**src/rtl/event_read_if.sv**
```systemverilog
// Handshake bundle between the event read controller, the event memory
// and the tower builder. The controller takes the slave view.
interface event_read_if #(
   parameter int MEMORY_ADDR_LENGTH = 20,
   parameter int DATA_WIDTH         = 32
);
   logic                          start;
   logic [MEMORY_ADDR_LENGTH-1:0] bottom_addr;
   logic [MEMORY_ADDR_LENGTH-1:0] top_addr;
   logic                          busy;
   logic                          addr_error;
   logic                          mem_rd_en;
   logic [MEMORY_ADDR_LENGTH-1:0] mem_addr;
   logic                          mem_rd_valid;
   logic [DATA_WIDTH-1:0]         mem_rd_data;
   logic                          cell_valid;
   logic [DATA_WIDTH-1:0]         cell_data;
   logic                          cell_last;
   logic                          cell_ready;
   logic                          event_done;

   modport slave (
      input  start, bottom_addr, top_addr, mem_rd_valid, mem_rd_data, cell_ready,
      output busy, addr_error, mem_rd_en, mem_addr, cell_valid, cell_data, cell_last,
             event_done
   );

   modport master (
      output start, bottom_addr, top_addr, mem_rd_valid, mem_rd_data, cell_ready,
      input  busy, addr_error, mem_rd_en, mem_addr, cell_valid, cell_data, cell_last,
             event_done
   );
endinterface

```
**src/rtl/event_read_ctrl.sv**
```systemverilog
// Reads one event (bottom_addr..top_addr) from event memory and streams the
// cell records, in address order, through a small return FIFO to the tower builder.
module event_read_ctrl #(
   parameter int MEMORY_ADDR_LENGTH = 20,
   parameter int DATA_WIDTH         = 32,
   parameter int FIFO_DEPTH         = 4
) (
   input  logic       clk,
   input  logic       rst_n,
   event_read_if.slave bus
);
   localparam int PTR_W = $clog2(FIFO_DEPTH);
   localparam int CNT_W = PTR_W + 1;
   localparam logic [CNT_W-1:0] DEPTH_C = CNT_W'(FIFO_DEPTH);

   localparam logic [1:0] IDLE  = 2'd0;
   localparam logic [1:0] FETCH = 2'd1;
   localparam logic [1:0] DRAIN = 2'd2;
   localparam logic [1:0] DONE  = 2'd3;

   logic [1:0]                    state_q, state_d;
   logic [MEMORY_ADDR_LENGTH-1:0] addr_q, addr_d;
   logic [MEMORY_ADDR_LENGTH-1:0] top_q, top_d;
   logic [CNT_W-1:0]              out_q, out_d;
   logic [CNT_W-1:0]              cnt_q, cnt_d;
   logic [PTR_W-1:0]              wr_ptr_q, wr_ptr_d;
   logic [PTR_W-1:0]              rd_ptr_q, rd_ptr_d;
   logic                          addr_error_q, addr_error_d;
   logic [DATA_WIDTH-1:0]         fifo_data_q [FIFO_DEPTH];
   logic [FIFO_DEPTH-1:0]         fifo_last_q;

   logic [CNT_W:0] inflight;
   logic           fifo_ne;
   logic           rd_req;
   logic           ret_acc;
   logic           push_last;
   logic           pop;

   always_comb begin
      fifo_ne  = (cnt_q != '0);
      inflight = {1'b0, out_q} + {1'b0, cnt_q};
      // Reads in flight reserve FIFO space, so the FIFO can never overflow.
      rd_req   = (state_q == FETCH) && (inflight < {1'b0, DEPTH_C});
      ret_acc  = bus.mem_rd_valid && (out_q != '0);
      // Returns arrive in order and DRAIN issues no reads: the final one is top_addr.
      push_last = ret_acc && (state_q == DRAIN) && (out_q == CNT_W'(1));
      pop      = fifo_ne && bus.cell_ready;

      out_d = out_q;
      if (rd_req && !ret_acc) begin
         out_d = out_q + 1'b1;
      end else if (!rd_req && ret_acc) begin
         out_d = out_q - 1'b1;
      end

      cnt_d = cnt_q;
      if (ret_acc && !pop) begin
         cnt_d = cnt_q + 1'b1;
      end else if (!ret_acc && pop) begin
         cnt_d = cnt_q - 1'b1;
      end

      wr_ptr_d = ret_acc ? wr_ptr_q + 1'b1 : wr_ptr_q;
      rd_ptr_d = pop     ? rd_ptr_q + 1'b1 : rd_ptr_q;
   end

   always_comb begin
      state_d      = state_q;
      addr_d       = addr_q;
      top_d        = top_q;
      addr_error_d = 1'b0;
      case (state_q)
         IDLE: begin
            if (bus.start) begin
               if (bus.bottom_addr <= bus.top_addr) begin
                  addr_d  = bus.bottom_addr;
                  top_d   = bus.top_addr;
                  state_d = FETCH;
               end else begin
                  addr_error_d = 1'b1;
               end
            end
         end
         FETCH: begin
            if (rd_req) begin
               addr_d = addr_q + 1'b1;
               // Compare before the increment so an all-ones top never wraps.
               if (addr_q == top_q) begin
                  state_d = DRAIN;
               end
            end
         end
         DRAIN: begin
            if ((out_d == '0) && (cnt_d == '0)) begin
               state_d = DONE;
            end
         end
         DONE:    state_d = IDLE;
         default: state_d = IDLE;
      endcase
   end

   always_ff @(posedge clk) begin
      if (!rst_n) begin
         state_q      <= IDLE;
         out_q        <= '0;
         cnt_q        <= '0;
         wr_ptr_q     <= '0;
         rd_ptr_q     <= '0;
         addr_error_q <= 1'b0;
      end else begin
         state_q      <= state_d;
         out_q        <= out_d;
         cnt_q        <= cnt_d;
         wr_ptr_q     <= wr_ptr_d;
         rd_ptr_q     <= rd_ptr_d;
         addr_error_q <= addr_error_d;
      end
   end

   always_ff @(posedge clk) begin
      addr_q <= addr_d;
      top_q  <= top_d;
      if (ret_acc) begin
         fifo_data_q[wr_ptr_q] <= bus.mem_rd_data;
         fifo_last_q[wr_ptr_q] <= push_last;
      end
   end

   // Outputs are forced to their idle values while reset is held.
   assign bus.busy       = rst_n && (state_q != IDLE);
   assign bus.addr_error = rst_n && addr_error_q;
   assign bus.mem_rd_en  = rst_n && rd_req;
   assign bus.mem_addr   = bus.mem_rd_en ? addr_q : '0;
   assign bus.cell_valid = rst_n && fifo_ne;
   assign bus.cell_data  = bus.cell_valid ? fifo_data_q[rd_ptr_q] : '0;
   assign bus.cell_last  = bus.cell_valid && fifo_last_q[rd_ptr_q];
   assign bus.event_done = rst_n && (state_q == DONE);
endmodule

```
**src/flat_wrapper.sv**
```systemverilog
// flat-port wrapper written by rule: the top's interface ports become plain ports
module event_read_ctrl_flat 
#(
   parameter int MEMORY_ADDR_LENGTH = 20,
   parameter int DATA_WIDTH         = 32,
   parameter int FIFO_DEPTH         = 4
)
  (clk, rst_n, bus_start, bus_bottom_addr, bus_top_addr, bus_mem_rd_valid, bus_mem_rd_data, bus_cell_ready, bus_busy, bus_addr_error, bus_mem_rd_en, bus_mem_addr, bus_cell_valid, bus_cell_data, bus_cell_last, bus_event_done);
  event_read_if #(.MEMORY_ADDR_LENGTH(MEMORY_ADDR_LENGTH), .DATA_WIDTH(DATA_WIDTH)) bus_i ();
  input  logic clk;
  input  logic rst_n;
  input wire logic [$bits(bus_i.start)-1:0] bus_start;
  input wire logic [$bits(bus_i.bottom_addr)-1:0] bus_bottom_addr;
  input wire logic [$bits(bus_i.top_addr)-1:0] bus_top_addr;
  input wire logic [$bits(bus_i.mem_rd_valid)-1:0] bus_mem_rd_valid;
  input wire logic [$bits(bus_i.mem_rd_data)-1:0] bus_mem_rd_data;
  input wire logic [$bits(bus_i.cell_ready)-1:0] bus_cell_ready;
  output wire logic [$bits(bus_i.busy)-1:0] bus_busy;
  output wire logic [$bits(bus_i.addr_error)-1:0] bus_addr_error;
  output wire logic [$bits(bus_i.mem_rd_en)-1:0] bus_mem_rd_en;
  output wire logic [$bits(bus_i.mem_addr)-1:0] bus_mem_addr;
  output wire logic [$bits(bus_i.cell_valid)-1:0] bus_cell_valid;
  output wire logic [$bits(bus_i.cell_data)-1:0] bus_cell_data;
  output wire logic [$bits(bus_i.cell_last)-1:0] bus_cell_last;
  output wire logic [$bits(bus_i.event_done)-1:0] bus_event_done;
  assign bus_i.start = bus_start;
  assign bus_i.bottom_addr = bus_bottom_addr;
  assign bus_i.top_addr = bus_top_addr;
  assign bus_i.mem_rd_valid = bus_mem_rd_valid;
  assign bus_i.mem_rd_data = bus_mem_rd_data;
  assign bus_i.cell_ready = bus_cell_ready;
  assign bus_busy = bus_i.busy;
  assign bus_addr_error = bus_i.addr_error;
  assign bus_mem_rd_en = bus_i.mem_rd_en;
  assign bus_mem_addr = bus_i.mem_addr;
  assign bus_cell_valid = bus_i.cell_valid;
  assign bus_cell_data = bus_i.cell_data;
  assign bus_cell_last = bus_i.cell_last;
  assign bus_event_done = bus_i.event_done;
  event_read_ctrl #(.MEMORY_ADDR_LENGTH(MEMORY_ADDR_LENGTH), .DATA_WIDTH(DATA_WIDTH), .FIFO_DEPTH(FIFO_DEPTH)) u_core (.clk(clk), .rst_n(rst_n), .bus(bus_i));
endmodule
```
**config.mk**
```make
export PLATFORM = ihp-sg13g2
export DESIGN_NAME = event_read_ctrl_flat
export DESIGN_NICKNAME = d
export VERILOG_FILES = /design/src/rtl/event_read_if.sv /design/src/rtl/event_read_ctrl.sv /design/src/flat_wrapper.sv
export SDC_FILE = /design/constraint.sdc
export NUM_CORES = 1
export LEC_CHECK = 0
export ABC_AREA = 1
export BUFFER_PORTS_ARGS = -buffer_cell sg13g2_buf_2
export CORE_MARGIN = 24
export CORE_UTILIZATION = 35
export CTS_CLUSTER_SIZE = 7
export DETAILED_ROUTE_END_ITERATION = 8
export HOLD_SLACK_MARGIN = 0.05
export RECOVER_POWER = 25
export SETUP_SLACK_MARGIN = 0.2
export SLEW_MARGIN = 10
export SYNTH_ARGS = -nofsm -noshare
export SYNTH_HDL_FRONTEND = slang
export SYNTH_SLANG_ARGS = --single-unit
```
**constraint.sdc**
```tcl
create_clock -name clk -period 2.5 [get_ports clk]
set_clock_uncertainty 0.05 [all_clocks]
set_input_delay 0.125 -clock clk [delete_from_list [all_inputs] [get_ports clk]]
set_output_delay 0.125 -clock clk [all_outputs]
set_load 0.02 [all_outputs]
```
# [Word level (Yosys, flattened, before mapping)]
# Memory sizes are Yosys's and may differ from the RTL's. A register that Yosys moved wholly into a read port is not among the register bits.
# Index checks and enable logic that the tools add are counted.
[word_totals] reg_bits=57 latch_bits=0 ramBits=128 mem_bits_ro=0 inputBits=77 out_inout_bits=58 wordCells=90 mem_count=1
[op_classes] add_sub_neg=8 mul=0 div=0 magnitude_cmp=5 n_eq_ne=10 shifts=0 mux=26 bitwise_logic=0 n_reduce_logical=31
[mem_list] memory="u_core.fifo_data_q" words=4 width=32 read_ports=1 rd_clocked_by_memory_dff=1 wr=1 line="event_read_ctrl.sv:29" rtl="logic [DATA_WIDTH-1:0] fifo_data_q [FIFO_DEPTH];"
[ops] op="2-to-1 mux 20 bit" count=4
[ops] op="one-hot mux 20 bit (2 select lines)" count=1
[ops] op="2-to-1 mux 32 bit" count=1
[ops] op="adder 20 x 1 -> 20 bit, second input constant" count=1
[ops] op="== test 20 bit" count=1
[ops] op="less-or-equal comparator 20 bit" count=1
[ops] op="logical AND 1 bit" count=17
[ops] op="2-to-1 mux 2 bit" count=7
[ops] op="2-to-1 mux 3 bit" count=4
[ops] op="one-hot mux 2 bit (4 select lines)" count=1
[ops] op="adder 3 x 1 -> 3 bit, second input constant" count=2
[ops] op="zero test 3 bit" count=2
[ops] op="less-than comparator 2 x 3 -> 1 bit, second input constant" count=2
[ops] op="inequality test 2 bit, second input constant" count=3
[ops] op="AND reduction 3 bit" count=2
[ops] op="nonzero test 3 bit" count=2
[ops] op="subtractor 3 x 1 -> 3 bit, second input constant" count=2
[ops] op="2-to-1 mux 1 bit" count=5
[ops] op="AND reduction 5 bit" count=1
[ops] op="adder 2 x 1 -> 2 bit, second input constant" count=2
[ops] op="adder 3 x 3 -> 4 bit" count=1
[ops] op="bitwise mux 4 bit" count=1
[ops] op="== test 2 bit, second input constant" count=2
[ops] op="less-than comparator 4 x 3 -> 1 bit, second input constant" count=1
[ops] op="10 further kinds" count=14

# [Depth between registers and ports, before layout]
# Gate-level depths: netlist (run 1).
[depth] depth_word=11 depth_mapped=19 depth_no_buf=18

# [Worst setup path after synthesis (run 1)]
# Ideal clock, no wire load.
[synth_path] path_kind="flip-flop to flip-flop" from="reg u_core.addr_q[1]" to="reg u_core.addr_q[18]" arrival_time_ns=1.552 required_time_ns=2.331 setup_slack_ns=0.779 stages_incl_launch_ff=15 path_buffers=1 synth_period_minus_slack_ns=1.721 path_cell_list="dfrbpq_1 -> nand2_2 -> nor3_2 -> nand4_1 -> buf_4 -> nor3_2 -> nand4_1 -> nor3_2 -> nand3_1 -> nor2_1 -> nand3_1 -> nand2_2 -> nand2_2 -> nand2_1 -> nand2_2"
[synth_between] elab_chain_len=3
[synth_rtl] element="start: declaration" line="event_read_ctrl.sv:22" rtl="logic [MEMORY_ADDR_LENGTH-1:0] addr_q, addr_d;"
[synth_rtl] element="start signal: assignment" line="event_read_ctrl.sv:122" rtl="addr_q <= addr_d;"
[synth_rtl] element="adder 20 x 1 -> 20 bit" line="event_read_ctrl.sv:86" rtl="addr_d = addr_q + 1'b1;"
[synth_rtl] element="2-to-1 mux 20 bit" line="event_read_ctrl.sv:85" rtl="if (rd_req) begin"
[synth_rtl] element="one-hot mux 20 bit (2 select lines)" line="event_read_ctrl.sv:72" rtl="case (state_q)"
# No other way between the ends. The select of a mux whose other input is x is not followed.
# A chain may end at the register's enable or synchronous reset.

# [Worst setup path in the final report (run 1)]
[layout_path] from="in bus_top_addr[19]" to="reg u_core.addr_q[15]"
[layout_between] elab_chain_len=3
[layout_rtl] element="start: declaration" line="flat_wrapper.sv:14" rtl="input wire logic [$bits(bus_i.top_addr)-1:0] bus_top_addr;"
[layout_rtl] element="less-or-equal comparator 20 bit" line="event_read_ctrl.sv:75" rtl="if (bus.bottom_addr <= bus.top_addr) begin"
[layout_rtl] element="inequality test 2 x 1 -> 1 bit (no line)"
[layout_rtl] element="AND reduction 4 bit (no line)"
# No other way between the ends.

==> results.md, run 1 <==
* Outcome: complete, but fails checks
* Violated checks: fanout limit
* DRC at 0
* Number of buffers inserted during clock tree synthesis at a little under 50
* Die height at approximately 270 um
* Number of maximum-capacitance violations at 0
* Root Driver: sg13g2_buf_8
* Sort of element at the start of the critical path: input port
* Cell area after placement at 20,500 um2
* Final number of setup-violating endpoints at 0
* HPWL reported at the end of detailed placement at 28.7 mm
* Count of nets left with antenna violations after detail routing at 0
* CTS tree: done
* Area of the placeable core at between 40,000 and 50,000 um2
* Number of top-level pins at 135
* Hold Vio Cnt, Final at 0
* Die ar. at between 70,000 and 80,000 um2
* Leading cell type in the layout, fill and taps excluded: sg13g2_nand2_1
* Power share of the combinational group at 0.250
* Number of max-fanout violations in the final report at 1
* Leakage component of the power at 1760 nW
* Minimum clock period at 2.12 ns
* Sequential share of the synthesized area at 0.517
* Clock-pin slew on the worst setup and hold paths at 0.03 ns
* Required time at the endpoint of the critical path at around 2.7 ns
* Total overflow reported by the global router at 0
* Peak Freq at 473 MHz
* Area growth, synth to finish at 31.5%
* Psw at roughly 3.0 mW
* Clock share of power at 0.248
* Routed via count at 9,084
* Number of search-and-repair iterations in the first detailed-routing pass at 4
* Worst hold-check path type: input port to flop
* Summed area of non-filler cells in the final layout at 23,300 um2
* Post-layout worst setup margin at 0.385 ns
* Initial antenna violation count at 0
* Post-synthesis cell type count at 27
* Worst EP arrival at 2.30 ns
* Portion of total power attributed to sequential cells at 0.502
* H-Tree Depth at 5
* Place WS at 0.414 ns
* Worst rel slew slack at 0.819
* Total count of max-transition violations in the final report at 0
* Flip-flop and latch count after synthesis at 187
* Clock tree buffer depth at 3
* Commonest non-fill, non-tap cells in the layout: sg13g2_nand2_1, sg13g2_o21ai_1, sg13g2_dfrbpq_1, sg13g2_tiehi, sg13g2_inv_1
* Setup repair after global routing missed its margin: no
* Final weighted congestion in routability-driven placement at slightly above 0.5
* Ratio of total power to cell area at 494 nW/um2
* Initial cell density of the core at 0.360
* Overall track demand over capacity in global routing at 0.0673
* Horizontal extent of the die at 273 um
* Number of clock sinks at between 150 and 200
* Placement row count at 58
* Critical path fanouts, max at 8
* Actual transition at the worst max-transition pin at between 0.4 and 0.5 ns
* Final critical-path share of the clock period at 0.846
* Number of synthesis warnings at 1
* Global-route wire length before repair at 59.5 mm
* Detail-routed net length per standard cell at 22.1 um
* Cell area after synthesis at about 18,000 um2
* Nature of the critical path endpoint: flop
* Filler Cells Inserted at 2,908
* 1st-iter DRT viols at 468
* Start-to-end type of the worst setup path: input port to flop
* Tap Cells at 0
* Switching part of the total at 0.262
* Internal Pwr Total at approximately 8.5 mW
* Post-Route Setup TNS at 0 ns
* Final wirelength at ~38 mm
* VDD IR-drop max at 6960 uV
* Ratio of cells with drive above 1 in the final layout at 0.114
* Vias in the first global route at 9,250
* Antenna cells at 0
* Number of buffers inserted by port buffering at 134
* Mapped Cells at 1,228
* Per-cell via count in the routed design at between 5 and 6
* Worst skew pair latency at 0.37 ns
* Maximum number of pins on one net before global-route repair at 17
* Mean cell area of the mapped netlist at 14.4 um2
* Count of nets after finishing at 1,786
## synthesized netlist by cell type
cell type,number,share of area
sg13g2_inv_2,3,0.0012
sg13g2_mux2_1,4,0.0041
sg13g2_nand2b_1,75,0.038
sg13g2_nand3_1,60,0.031
sg13g2_a221oi_1,3,0.0025
sg13g2_a21oi_1,118,0.060
sg13g2_nor2_1,101,0.041
sg13g2_nor3_1,15,0.0077
sg13g2_nor4_1,4,0.0025
sg13g2_and2_1,1,0.00051
sg13g2_tiehi,1,0.00041
sg13g2_nor3_2,4,0.0037
sg13g2_buf_2,1,0.00051
sg13g2_nand3b_1,1,0.00072
sg13g2_nor2b_1,5,0.0026
sg13g2_nand4_1,8,0.0049
sg13g2_xor2_1,10,0.0082
sg13g2_buf_1,67,0.027
sg13g2_xnor2_1,17,0.014
sg13g2_nand2_1,195,0.080
sg13g2_dfrbpq_1,187,0.52
sg13g2_a22oi_1,7,0.0043
sg13g2_buf_4,2,0.0016
sg13g2_o21ai_1,190,0.097
sg13g2_and3_1,1,0.00072
sg13g2_nand2_2,5,0.0031
sg13g2_inv_1,143,0.044
## area by class of cell
cell class	count	area [um2]	share of cell area
inverters	146	800	0.0344
multi-input cells	824	7220	0.310
clock buffers	49	1500	0.0646
flip-flops and latches	187	9160	0.393
tie cells	187	1360	0.0583
repair buffers	314	3210	0.138
clock inverters	5	27.2	0.00117
## logic make-up (layout without fill, tap and decap cells)
kind of cell	after synthesis	count (layout)	synth area share
and+or+nand+nor	475	475	0.217
AOI/OAI and AO/OA	318	318	0.165
buffers and inverters	216	514	0.0748
DFF	187	187	0.517
xor gates and xnor gates	27	27	0.0221
muxes	4	4	0.00410
other	1	187	0.000410
## critical path: stages
cell and delay (ns):
sg13g2_dlygate4sd3_1 0.37, sg13g2_buf_2 0.08, sg13g2_inv_1 0.06, sg13g2_nor2_1 0.06, sg13g2_a21oi_1 0.10, sg13g2_nand2_1 0.07
sg13g2_nor3_1 0.14, sg13g2_nand2_1 0.08, sg13g2_nor2_1 0.15, sg13g2_nand3_1 0.10, sg13g2_nand2_1 0.08, sg13g2_nand2_1 0.06
sg13g2_nand2_1 0.04, sg13g2_nand2_1 0.08, sg13g2_nor2_1 0.26, sg13g2_buf_2 0.21, sg13g2_buf_1 0.14, sg13g2_nand2_1 0.07
sg13g2_o21ai_1 0.04
## power by group through the flow
stage,logic (mW),clock network (mW),registers [mW]
finish,2.87,2.86,5.77
floorplan,2.01,0,5.68
detailed placement,2.79,0,5.80
global placement,2.75,0,5.78
global route,3.26,3.04,5.85
CTS,2.89,2.91,5.77
## repair_timing
item	in CTS	in global routing
setup buffers	0	2
hold buffers	76	0
resized for setup	0	2
hold endpoints to repair	172	0
setup endpoints to repair	0	18
## through the flow
stage | hold WS, ns | utilization | instances | power, mW
floorplan | 0.169 | - | 1414 | 7.69
global placement | 0.225 | 0.416 | 1580 | 8.53
detailed placement | 0.229 | 0.416 | 1580 | 8.59
CTS | 0.0558 | 0.473 | 1710 | 11.6
global route | 0.125 | 0.473 | 1712 | 12.1
finish | 0.0818 | 0.473 | 1712 | 11.5
## path summary, 6_finish.rpt
check / startpoint / to / slack, ns / depth (start not counted)
max reg2reg: u_core.addr_q[0]$_DFFE_PP_ / u_core.addr_q[17]$_DFFE_PP_ / 0.49 / 11
max: bus_top_addr[19] / u_core.addr_q[15]$_DFFE_PP_ / 0.38 / 19
min: bus_bottom_addr[17] / u_core.addr_q[17]$_DFFE_PP_ / 0.08 / 5
min reg2reg: u_core.fifo_data_q[1][2]$_DFFE_PP_ / u_core.fifo_data_q[1][2]$_DFFE_PP_ / 0.24 / 2
## layer usage
metal   track usage  part of all wire  up-vias  wire [um]
Metal5            0           0.00024        -          9
Metal4     0.000407             0.026        2        976
Metal3        0.107              0.44      170      16600
Metal2        0.168              0.53     4006      20200
Metal1            -                 -     4906          -
## state kept, by name, indices dropped and copies added, names as in the netlist, named ones only
| name | count |
|---|---|
| u_core.state_q | 2 |
| u_core.rd_ptr_q | 2 |
| u_core.fifo_last_q | 4 |
| u_core.top_q | 20 |
| u_core.addr_q | 20 |
| u_core.out_q | 3 |
| u_core.addr_error_q | 1 |
| u_core.cnt_q | 3 |
| u_core.wr_ptr_q | 2 |
| u_core.fifo_data_q | 128 |
No activity file was read; power rests on OpenSTA's default activity.
==> inputs of run 2 (changes only) <==
- clock period: 2.5 -> 2 ns (I/O delays scaled with it)
==> run 2 against run 1 <==
Effect of this change:
- largest cell class unchanged
- register-to-register slack got worse by 0.25 ns
- clock power increased by 24%
- critical path depth decreased by 9
- the run still ends with fanout limit unresolved
- total power increased by 27%
- sequential cell count unchanged
- count of clock-buffer cells in the layout unchanged
- hold slack improved by 0.14 ns
- sequential share of layout area decreased by 0.63 points
- global-route usage about the same
- setup slack got worse by 0.14 ns
- critical endpoint is now u_core.fifo_data_q[2][0]$_DFFE_PP_
- cell count increased by 1.6%
==> results.md, run 2 (synthesis results as in run 1) <==
* Number of buffers inserted during clock tree synthesis at 49 (unchanged)
* Required time at the endpoint of the critical path at 2.19 ns (-0.50 ns)
* Switching part of the total at 0.263 (+0.000748)
* Placement row count at 58 (unchanged)
* Register with the highest flop count: u_core.fifo_data_q
* Routed via count at 9,170 (+0.95%)
* Global-route wire length before repair at 59.4 mm (-0.21%)
* Portion of total power attributed to sequential cells at 0.495 (-0.007)
* Final wirelength at 38.3 mm (+1.4%)
* Die ar. at 74,500 um2 (unchanged)
* CP max stage delay at 0.24 ns (-0.13 ns)
* Most Frequent Cell on Critical Path: sg13g2_buf_1
* Tap Cells at 0 (unchanged)
* Number of top-level pins at 135 (unchanged)
* Number of flip-flops in the largest register at 128 (unchanged)
* 1st-iter DRT viols at 467 (-0.21%)
* Worst EP arrival at 1.95 ns (-0.35 ns)
* Critical path fanouts, max at 8 (unchanged)
* Worst skew pair latency at 0.37 ns (about the same)
* Detail-routed net length per standard cell at 22.0 um (-0.15%)
* Horizontal extent of the die at 273 um (unchanged)
* Actual transition at the worst max-transition pin at 0.242 ns (-0.212 ns)
* Post-layout worst setup margin at 0.241 ns (-0.144 ns)
* Final critical-path share of the clock period at 0.880
* Summed area of non-filler cells in the final layout at 23,700 um2 (+1.7%)
* Violated checks: fanout limit
* Cell area after placement at 20,600 um2 (+0.58%)
* Count of nets after finishing at 1,813 (+1.5%)
* Internal Pwr Total at 10.8 mW (+27%)
* Power share of the combinational group at 0.261 (+0.011)
* Area of the placeable core at 49,300 um2 (unchanged)
* Post-Route Setup TNS at 0 ns (unchanged)
* Filler Cells Inserted at 2,925 (+0.58%)
* Number of max-fanout violations in the final report at 1 (unchanged)
* Die height at 273 um (unchanged)
* Worst hold-check slack at 0.221 ns (+0.140 ns)
* Hold Vio Cnt, Final at 0 (unchanged)
* Initial antenna violation count at 0 (unchanged)
* Area growth, synth to finish at 33.7%
* Number of buffers inserted by port buffering at 134 (unchanged)
* Initial cell density of the core at 0.360 (unchanged)
* Antenna cells at 0 (unchanged)
* Critical Path, Cell by Cell: nor2_1 > nand2_1 > nand2_1 > buf_1 > nor3_1 > buf_1 > buf_1 > buf_1 > nand2_1 > o21ai_1
* Worst rel slew slack at 0.903 (+0.0845)
* Count of nets left with antenna violations after detail routing at 0 (unchanged)
* Vias in the first global route at 9,401 (+1.6%)
* Sort of element at the start of the critical path: flop
* Nature of the critical path endpoint: flop
* Minimum clock period at 1.76 ns
* Place WS at 0.146 ns (-0.268 ns)
* CTS tree: done
* Psw at 3.84 mW (+27%)
* Largest registers ranked by flip-flop count: u_core.fifo_data_q: 128 flops, u_core.addr_q: 20 flops, u_core.top_q: 20 flops
* Clock tree buffer depth at 3 (unchanged)
* Number of maximum-capacitance violations at 0 (unchanged)
* Leakage component of the power at 1740 nW (-1.4%)
* Peak Freq at approximately 570 MHz
* Number of search-and-repair iterations in the first detailed-routing pass at 4 (unchanged)
* Core occupancy in the finished layout at 0.481 (+0.00822)
* Count of cells along the worst hold path at 8 (+3)
* Total overflow reported by the global router at 0 (unchanged)
* Setup repair after global routing missed its margin: yes
* Clock-pin slew on the worst setup and hold paths at 0.03 ns (about the same)
* Per-cell via count in the routed design at 5.27 (-0.62%)
* Total count of max-transition violations in the final report at 0 (unchanged)
* H-Tree Depth at 5 (unchanged)
* Slowest stage cell, crit path: sg13g2_buf_1
* Root Driver: sg13g2_buf_8
* Start-to-end type of the worst setup path: flop to flop
* Final number of setup-violating endpoints at 0 (unchanged)
* Final weighted congestion in routability-driven placement at 0.517 (+0.43%)
* Outcome: complete, but fails checks
* Worst hold-check path type: input port to flop
* Worst reg2reg path depth at 10 (-1)
* Number of clock sinks at 187 (unchanged)
* Ratio of cells with drive above 1 in the final layout at 0.144 (+0.0298)
* Overall track demand over capacity in global routing at 0.0676 (+0.000297)
* Maximum number of pins on one net before global-route repair at 17 (unchanged)
* DRC at 0 (unchanged)
* Clock share of power at 0.244 (-0.004)
* VDD IR-drop max at 12,000 uV (+72%)
* Ratio of total power to cell area at 616 nW/um2 (+25%)
* HPWL reported at the end of detailed placement at 28.6 mm (about the same)
* Commonest non-fill, non-tap cells in the layout: sg13g2_nand2_1, sg13g2_o21ai_1, sg13g2_tiehi
## run 2: cell count changes in the layout (fill, tap and decap cells not counted), sizes merged
cell,before,now
buf,287,313
dlygate4sd3,76,77
## run 2: repair_timing
| action | in CTS | in global routing |
|---|---|---|
| setup buffers | 1 | 17 |
| resized for setup | 7 | 50 |
| hold buffers | 77 | 0 |
| endpoints found under the setup margin | 30 | 83 |
| hold endpoints to repair | 175 | 0 |
| pin swaps | 1 | 12 |
## run 2: routing by layer
metal   vias up  global-route usage  part of all wire  wire length, um
Metal3      182               0.111              0.44            16900
Metal4        0             0.00326             0.031             1190
Metal5        -                   0                 0                0
Metal1     4963                   -                 -                -
Metal2     4025               0.162              0.53            20200
## run 2: final timing paths
check	from	to	slack (ns)
worst min-delay path	bus_top_addr[19]	u_core.addr_error_q$_SDFF_PN0_	0.22
worst max register to register	u_core.out_q[0]$_SDFF_PN0_	u_core.fifo_data_q[2][0]$_DFFE_PP_	0.24
worst min register to register	u_core.fifo_data_q[1][14]$_DFFE_PP_	u_core.fifo_data_q[1][14]$_DFFE_PP_	0.23
worst max-delay path	u_core.out_q[0]$_SDFF_PN0_	u_core.fifo_data_q[2][0]$_DFFE_PP_	0.24
## run 2: power by group through the flow
stage                     combinational [mW]  clock (mW)  sequential [mW]
final                                   3.82        3.56             7.23
after global placement                  3.46           0             7.24
after global routing                    4.27        3.81             7.33
after detailed placement                3.51           0             7.26
after CTS                               3.64        3.63             7.22
after floorplan                         2.51           0             7.10
## run 2: worst max-delay path: cells and delay by family (launching register included)
kind                   cells  cell delay, ns
AND/OR/NAND/NOR            5            0.60
buffers and inverters      4            0.70
flip-flops                 1            0.22
AO/OA/AOI/OAI              1            0.05
## run 2: layout make-up
cell class	instances	area (um2)	area share
Clock inverter	5	27.2	0.00115
Inverter	146	813	0.0343
Multi-Input combinational cell	824	7270	0.307
Clock buffer	49	1500	0.0635
Sequential cell	187	9170	0.387
Tie cell	187	1360	0.0573
Timing Repair Buffer	341	3540	0.150
## run 2: stage by stage
step	power, mW	cells
finish	14.6	1739
global route	15.4	1739
CTS	14.5	1722
detailed placement	10.8	1590
global placement	10.7	1590
floorplan	9.61	1414
==> inputs of run 3 (changes only) <==
- clock period: 2 -> 2.1 ns (I/O delays scaled with it)
==> run 3 against run 2 <==
Effect of this change:
- the flow still finishes with violations (fanout limit)
- clock power is 4% lower
- sequential cell count stayed put
- critical path depth is 7 higher
==> results.md, run 3 (synthesis results as in run 1) <==
* Total overflow reported by the global router at 0 (unchanged)
* Placement row count at 58 (unchanged)
* VDD IR-drop max at 9440 uV (-21%)
* Sum of internal, switching and leakage power at 13.8 mW (-5.5%)
* Initial antenna violation count at 0 (unchanged)
* Area growth, synth to finish at 32.7%
* Maximum number of pins on one net before global-route repair at 17 (unchanged)
* Leading cell type in the layout, fill and taps excluded: sg13g2_nand2_1
* Worst reg2reg path depth at 12 (+2)
* CTS tree: done
* FF/Latch Area at 9160 um2 (-0.12%)
* Clock tree buffer depth at 3 (unchanged)
* Final number of setup-violating endpoints at 0 (unchanged)
* Clock-pin slew on the worst setup and hold paths at 0.03 ns (about the same)
* Number of search-and-repair iterations in the first detailed-routing pass at 5 (+1)
* Ratio of cells with drive above 1 in the final layout at 0.121 (-0.0237)
* Metal2 Routed Length at 20.2 mm (+0.22%)
* Leakage component of the power at 1740 nW (+0.26%)
* Worst skew pair latency at 0.37 ns (about the same)
* Horizontal extent of the die at 273 um (unchanged)
* Post-Route Setup TNS at 0 ns (unchanged)
* Register with the highest flop count: u_core.fifo_data_q
* Violated checks: fanout limit
* Final critical-path share of the clock period at 0.862
* Number of max-fanout violations in the final report at 1 (unchanged)
* Ratio of total power to cell area at 587 nW/um2 (-4.8%)
* Number of buffers inserted during clock tree synthesis at 49 (unchanged)
* Actual transition at the worst max-transition pin at 0.270 ns (+0.0278 ns)
* Worst EP arrival at 2.00 ns (+0.05 ns)
* Placed insts at 1,594 (+0.25%)
* Die height at 273 um (unchanged)
* Hold Vio Cnt, Final at 0 (unchanged)
* Outcome: complete, but fails checks
* Antenna cells at 0 (unchanged)
* Overall track demand over capacity in global routing at 0.0671 (-0.000477)
* 1st-iter DRT viols at 445 (-4.7%)
* Sort of element at the start of the critical path: input port
* Root Driver: sg13g2_buf_8
* Number of flip-flops in the largest register at 128 (unchanged)
* Area taken by multi-input logic gates at 7240 um2 (-0.42%)
* Peak Freq at 552 MHz
* CP Launch Point: bus_top_addr[6]
* Number of top-level pins at 135 (unchanged)
* Start-to-end type of the worst setup path: input port to flop
* Minimum clock period at about 1.8 ns
* Count of nets after finishing at 1,807 (-0.33%)
* Detail-routed net length per standard cell at 22.0 um (-0.31%)
* Number of clock sinks at 187 (unchanged)
* Largest registers ranked by flip-flop count: u_core.fifo_data_q: 128 flops, u_core.addr_q: 20 flops, u_core.top_q: 20 flops
* Final weighted congestion in routability-driven placement at 0.516 (-0.12%)
* Number of maximum-capacitance violations at 0 (unchanged)
* CP Capture Point: u_core.top_q[11]$_DFFE_PP_
* Filler Cells Inserted at 2,943 (+0.62%)
* Tap Cells at 0 (unchanged)
* Die ar. at 74,500 um2 (unchanged)
* Count of nets left with antenna violations after detail routing at 0 (unchanged)
* Worst rel slew slack at 0.892 (-0.0111)
* Number of buffers inserted by port buffering at 134 (unchanged)
* Reg2reg start: u_core.out_q[0]$_SDFF_PN0_
* Initial cell density of the core at 0.360 (unchanged)
* Worst hold-check path type: input port to flop
* DRC at 0 (unchanged)
* Setup repair after global routing missed its margin: no
* Final wirelength at 38.0 mm (-0.65%)
* Vias in the first global route at 9,382 (-0.20%)
* Top sig layer: Metal4
* Critical path fanouts, max at 7 (-1)
* H-Tree Depth at 5 (unchanged)
* R2R Path End: u_core.state_q[0]$_SDFFE_PN0P_
* Total length of routed Metal3 wires at 16.8 mm (-0.54%)
* Per-cell via count in the routed design at 5.29 (+0.38%)
* R2R setup slack at 0.36 ns (+0.12 ns)
* Routed via count at 9,173 (+0.033%)
* Nature of the critical path endpoint: flop
* Total count of max-transition violations in the final report at 0 (unchanged)
* Metal4 routed wirelength at 983 um (-17%)
* Required time at the endpoint of the critical path at 2.29 ns (+0.10 ns)
* Filler-free cell count of the finished design at 1,733 (-0.35%)
* Global-route wire length before repair at 59.3 mm (-0.21%)
* Area of the placeable core at 49,300 um2 (unchanged)
* HPWL reported at the end of detailed placement at 28.7 mm (+0.22%)
* Commonest non-fill, non-tap cells in the layout: sg13g2_nand2_1, sg13g2_o21ai_1, sg13g2_dfrbpq_1, sg13g2_tiehi, sg13g2_inv_1
## run 3: cell types whose count changed in the layout (fill, tap and decap cells not counted), sizes merged
cell and change:
dlygate4sd3 +1, buf -7
## run 3: area by class of cell
cell class              count  share of cell area
repair buffers            335               0.145
tie cells                 187              0.0577
inverters                 146              0.0343
clock buffers              49              0.0640
clock inverters             5             0.00116
flip-flops and latches    187               0.390
multi-input cells         824               0.308
## run 3: worst min path at each step
stage	from	endpoint	slack, ns	depth (start not counted)
floorplan	rst_n	u_core.addr_error_q$_SDFF_PN0_	0.15	2
global placement	u_core.fifo_data_q[1][15]$_DFFE_PP_	u_core.fifo_data_q[1][15]$_DFFE_PP_	0.23	2
detailed placement	u_core.fifo_data_q[1][29]$_DFFE_PP_	u_core.fifo_data_q[1][29]$_DFFE_PP_	0.23	2
CTS	bus_mem_rd_data[18]	u_core.fifo_data_q[2][18]$_DFFE_PP_	0.19	4
global route	bus_mem_rd_data[19]	u_core.fifo_data_q[2][19]$_DFFE_PP_	0.19	4
finish	bus_mem_rd_data[15]	u_core.fifo_data_q[2][15]$_DFFE_PP_	0.23	4
## run 3: layer usage
metal	GRT usage	vias to the layer above
Metal2	0.161	4058
Metal5	0	-
Metal3	0.110	168
Metal1	-	4947
Metal4	0.00297	0
## run 3: power by group
group,internal (mW),total [mW],switching (mW)
sequential,6.43,6.87,0.438
clock,2.27,3.41,1.14
combinational,1.46,3.51,2.06
total,10.2,13.8,3.64
## run 3: what timing repair did
item                                    in CTS  in global routing
gates resized for setup                      3                 14
hold buffers                                78                  0
hold endpoints to repair                   174                  0
endpoints found under the setup margin      14                 62
setup buffers                                0                  7
pin swaps                                    0                  5
## run 3: critical path, cell delays in order
cell	delay, ns
sg13g2_dlygate4sd3_1	0.36
sg13g2_buf_2	0.08
sg13g2_inv_1	0.08
sg13g2_o21ai_1	0.11
sg13g2_nor2_1	0.08
sg13g2_nand3b_1	0.12
sg13g2_nor2b_1	0.14
sg13g2_nand2_1	0.08
sg13g2_nand2_1	0.06
sg13g2_a21oi_1	0.06
sg13g2_nand2_1	0.04
sg13g2_nand2_1	0.08
sg13g2_nand3_1	0.10
sg13g2_buf_1	0.18
sg13g2_buf_1	0.19
sg13g2_nand2_1	0.08
sg13g2_o21ai_1	0.05
## run 3: stage by stage
step	worst slack, ns	hold WS [ns]	cell area, um2	utilization
2_1_floorplan	0.379	0.149	19100	-
3_3_place_gp	0.338	0.225	20600	0.418
3_5_place_dp	0.253	0.230	20600	0.418
4_1_cts	0.229	0.188	23400	0.476
5_1_grt	0.144	0.194	23500	0.477
6_report	0.290	0.231	23500	0.477
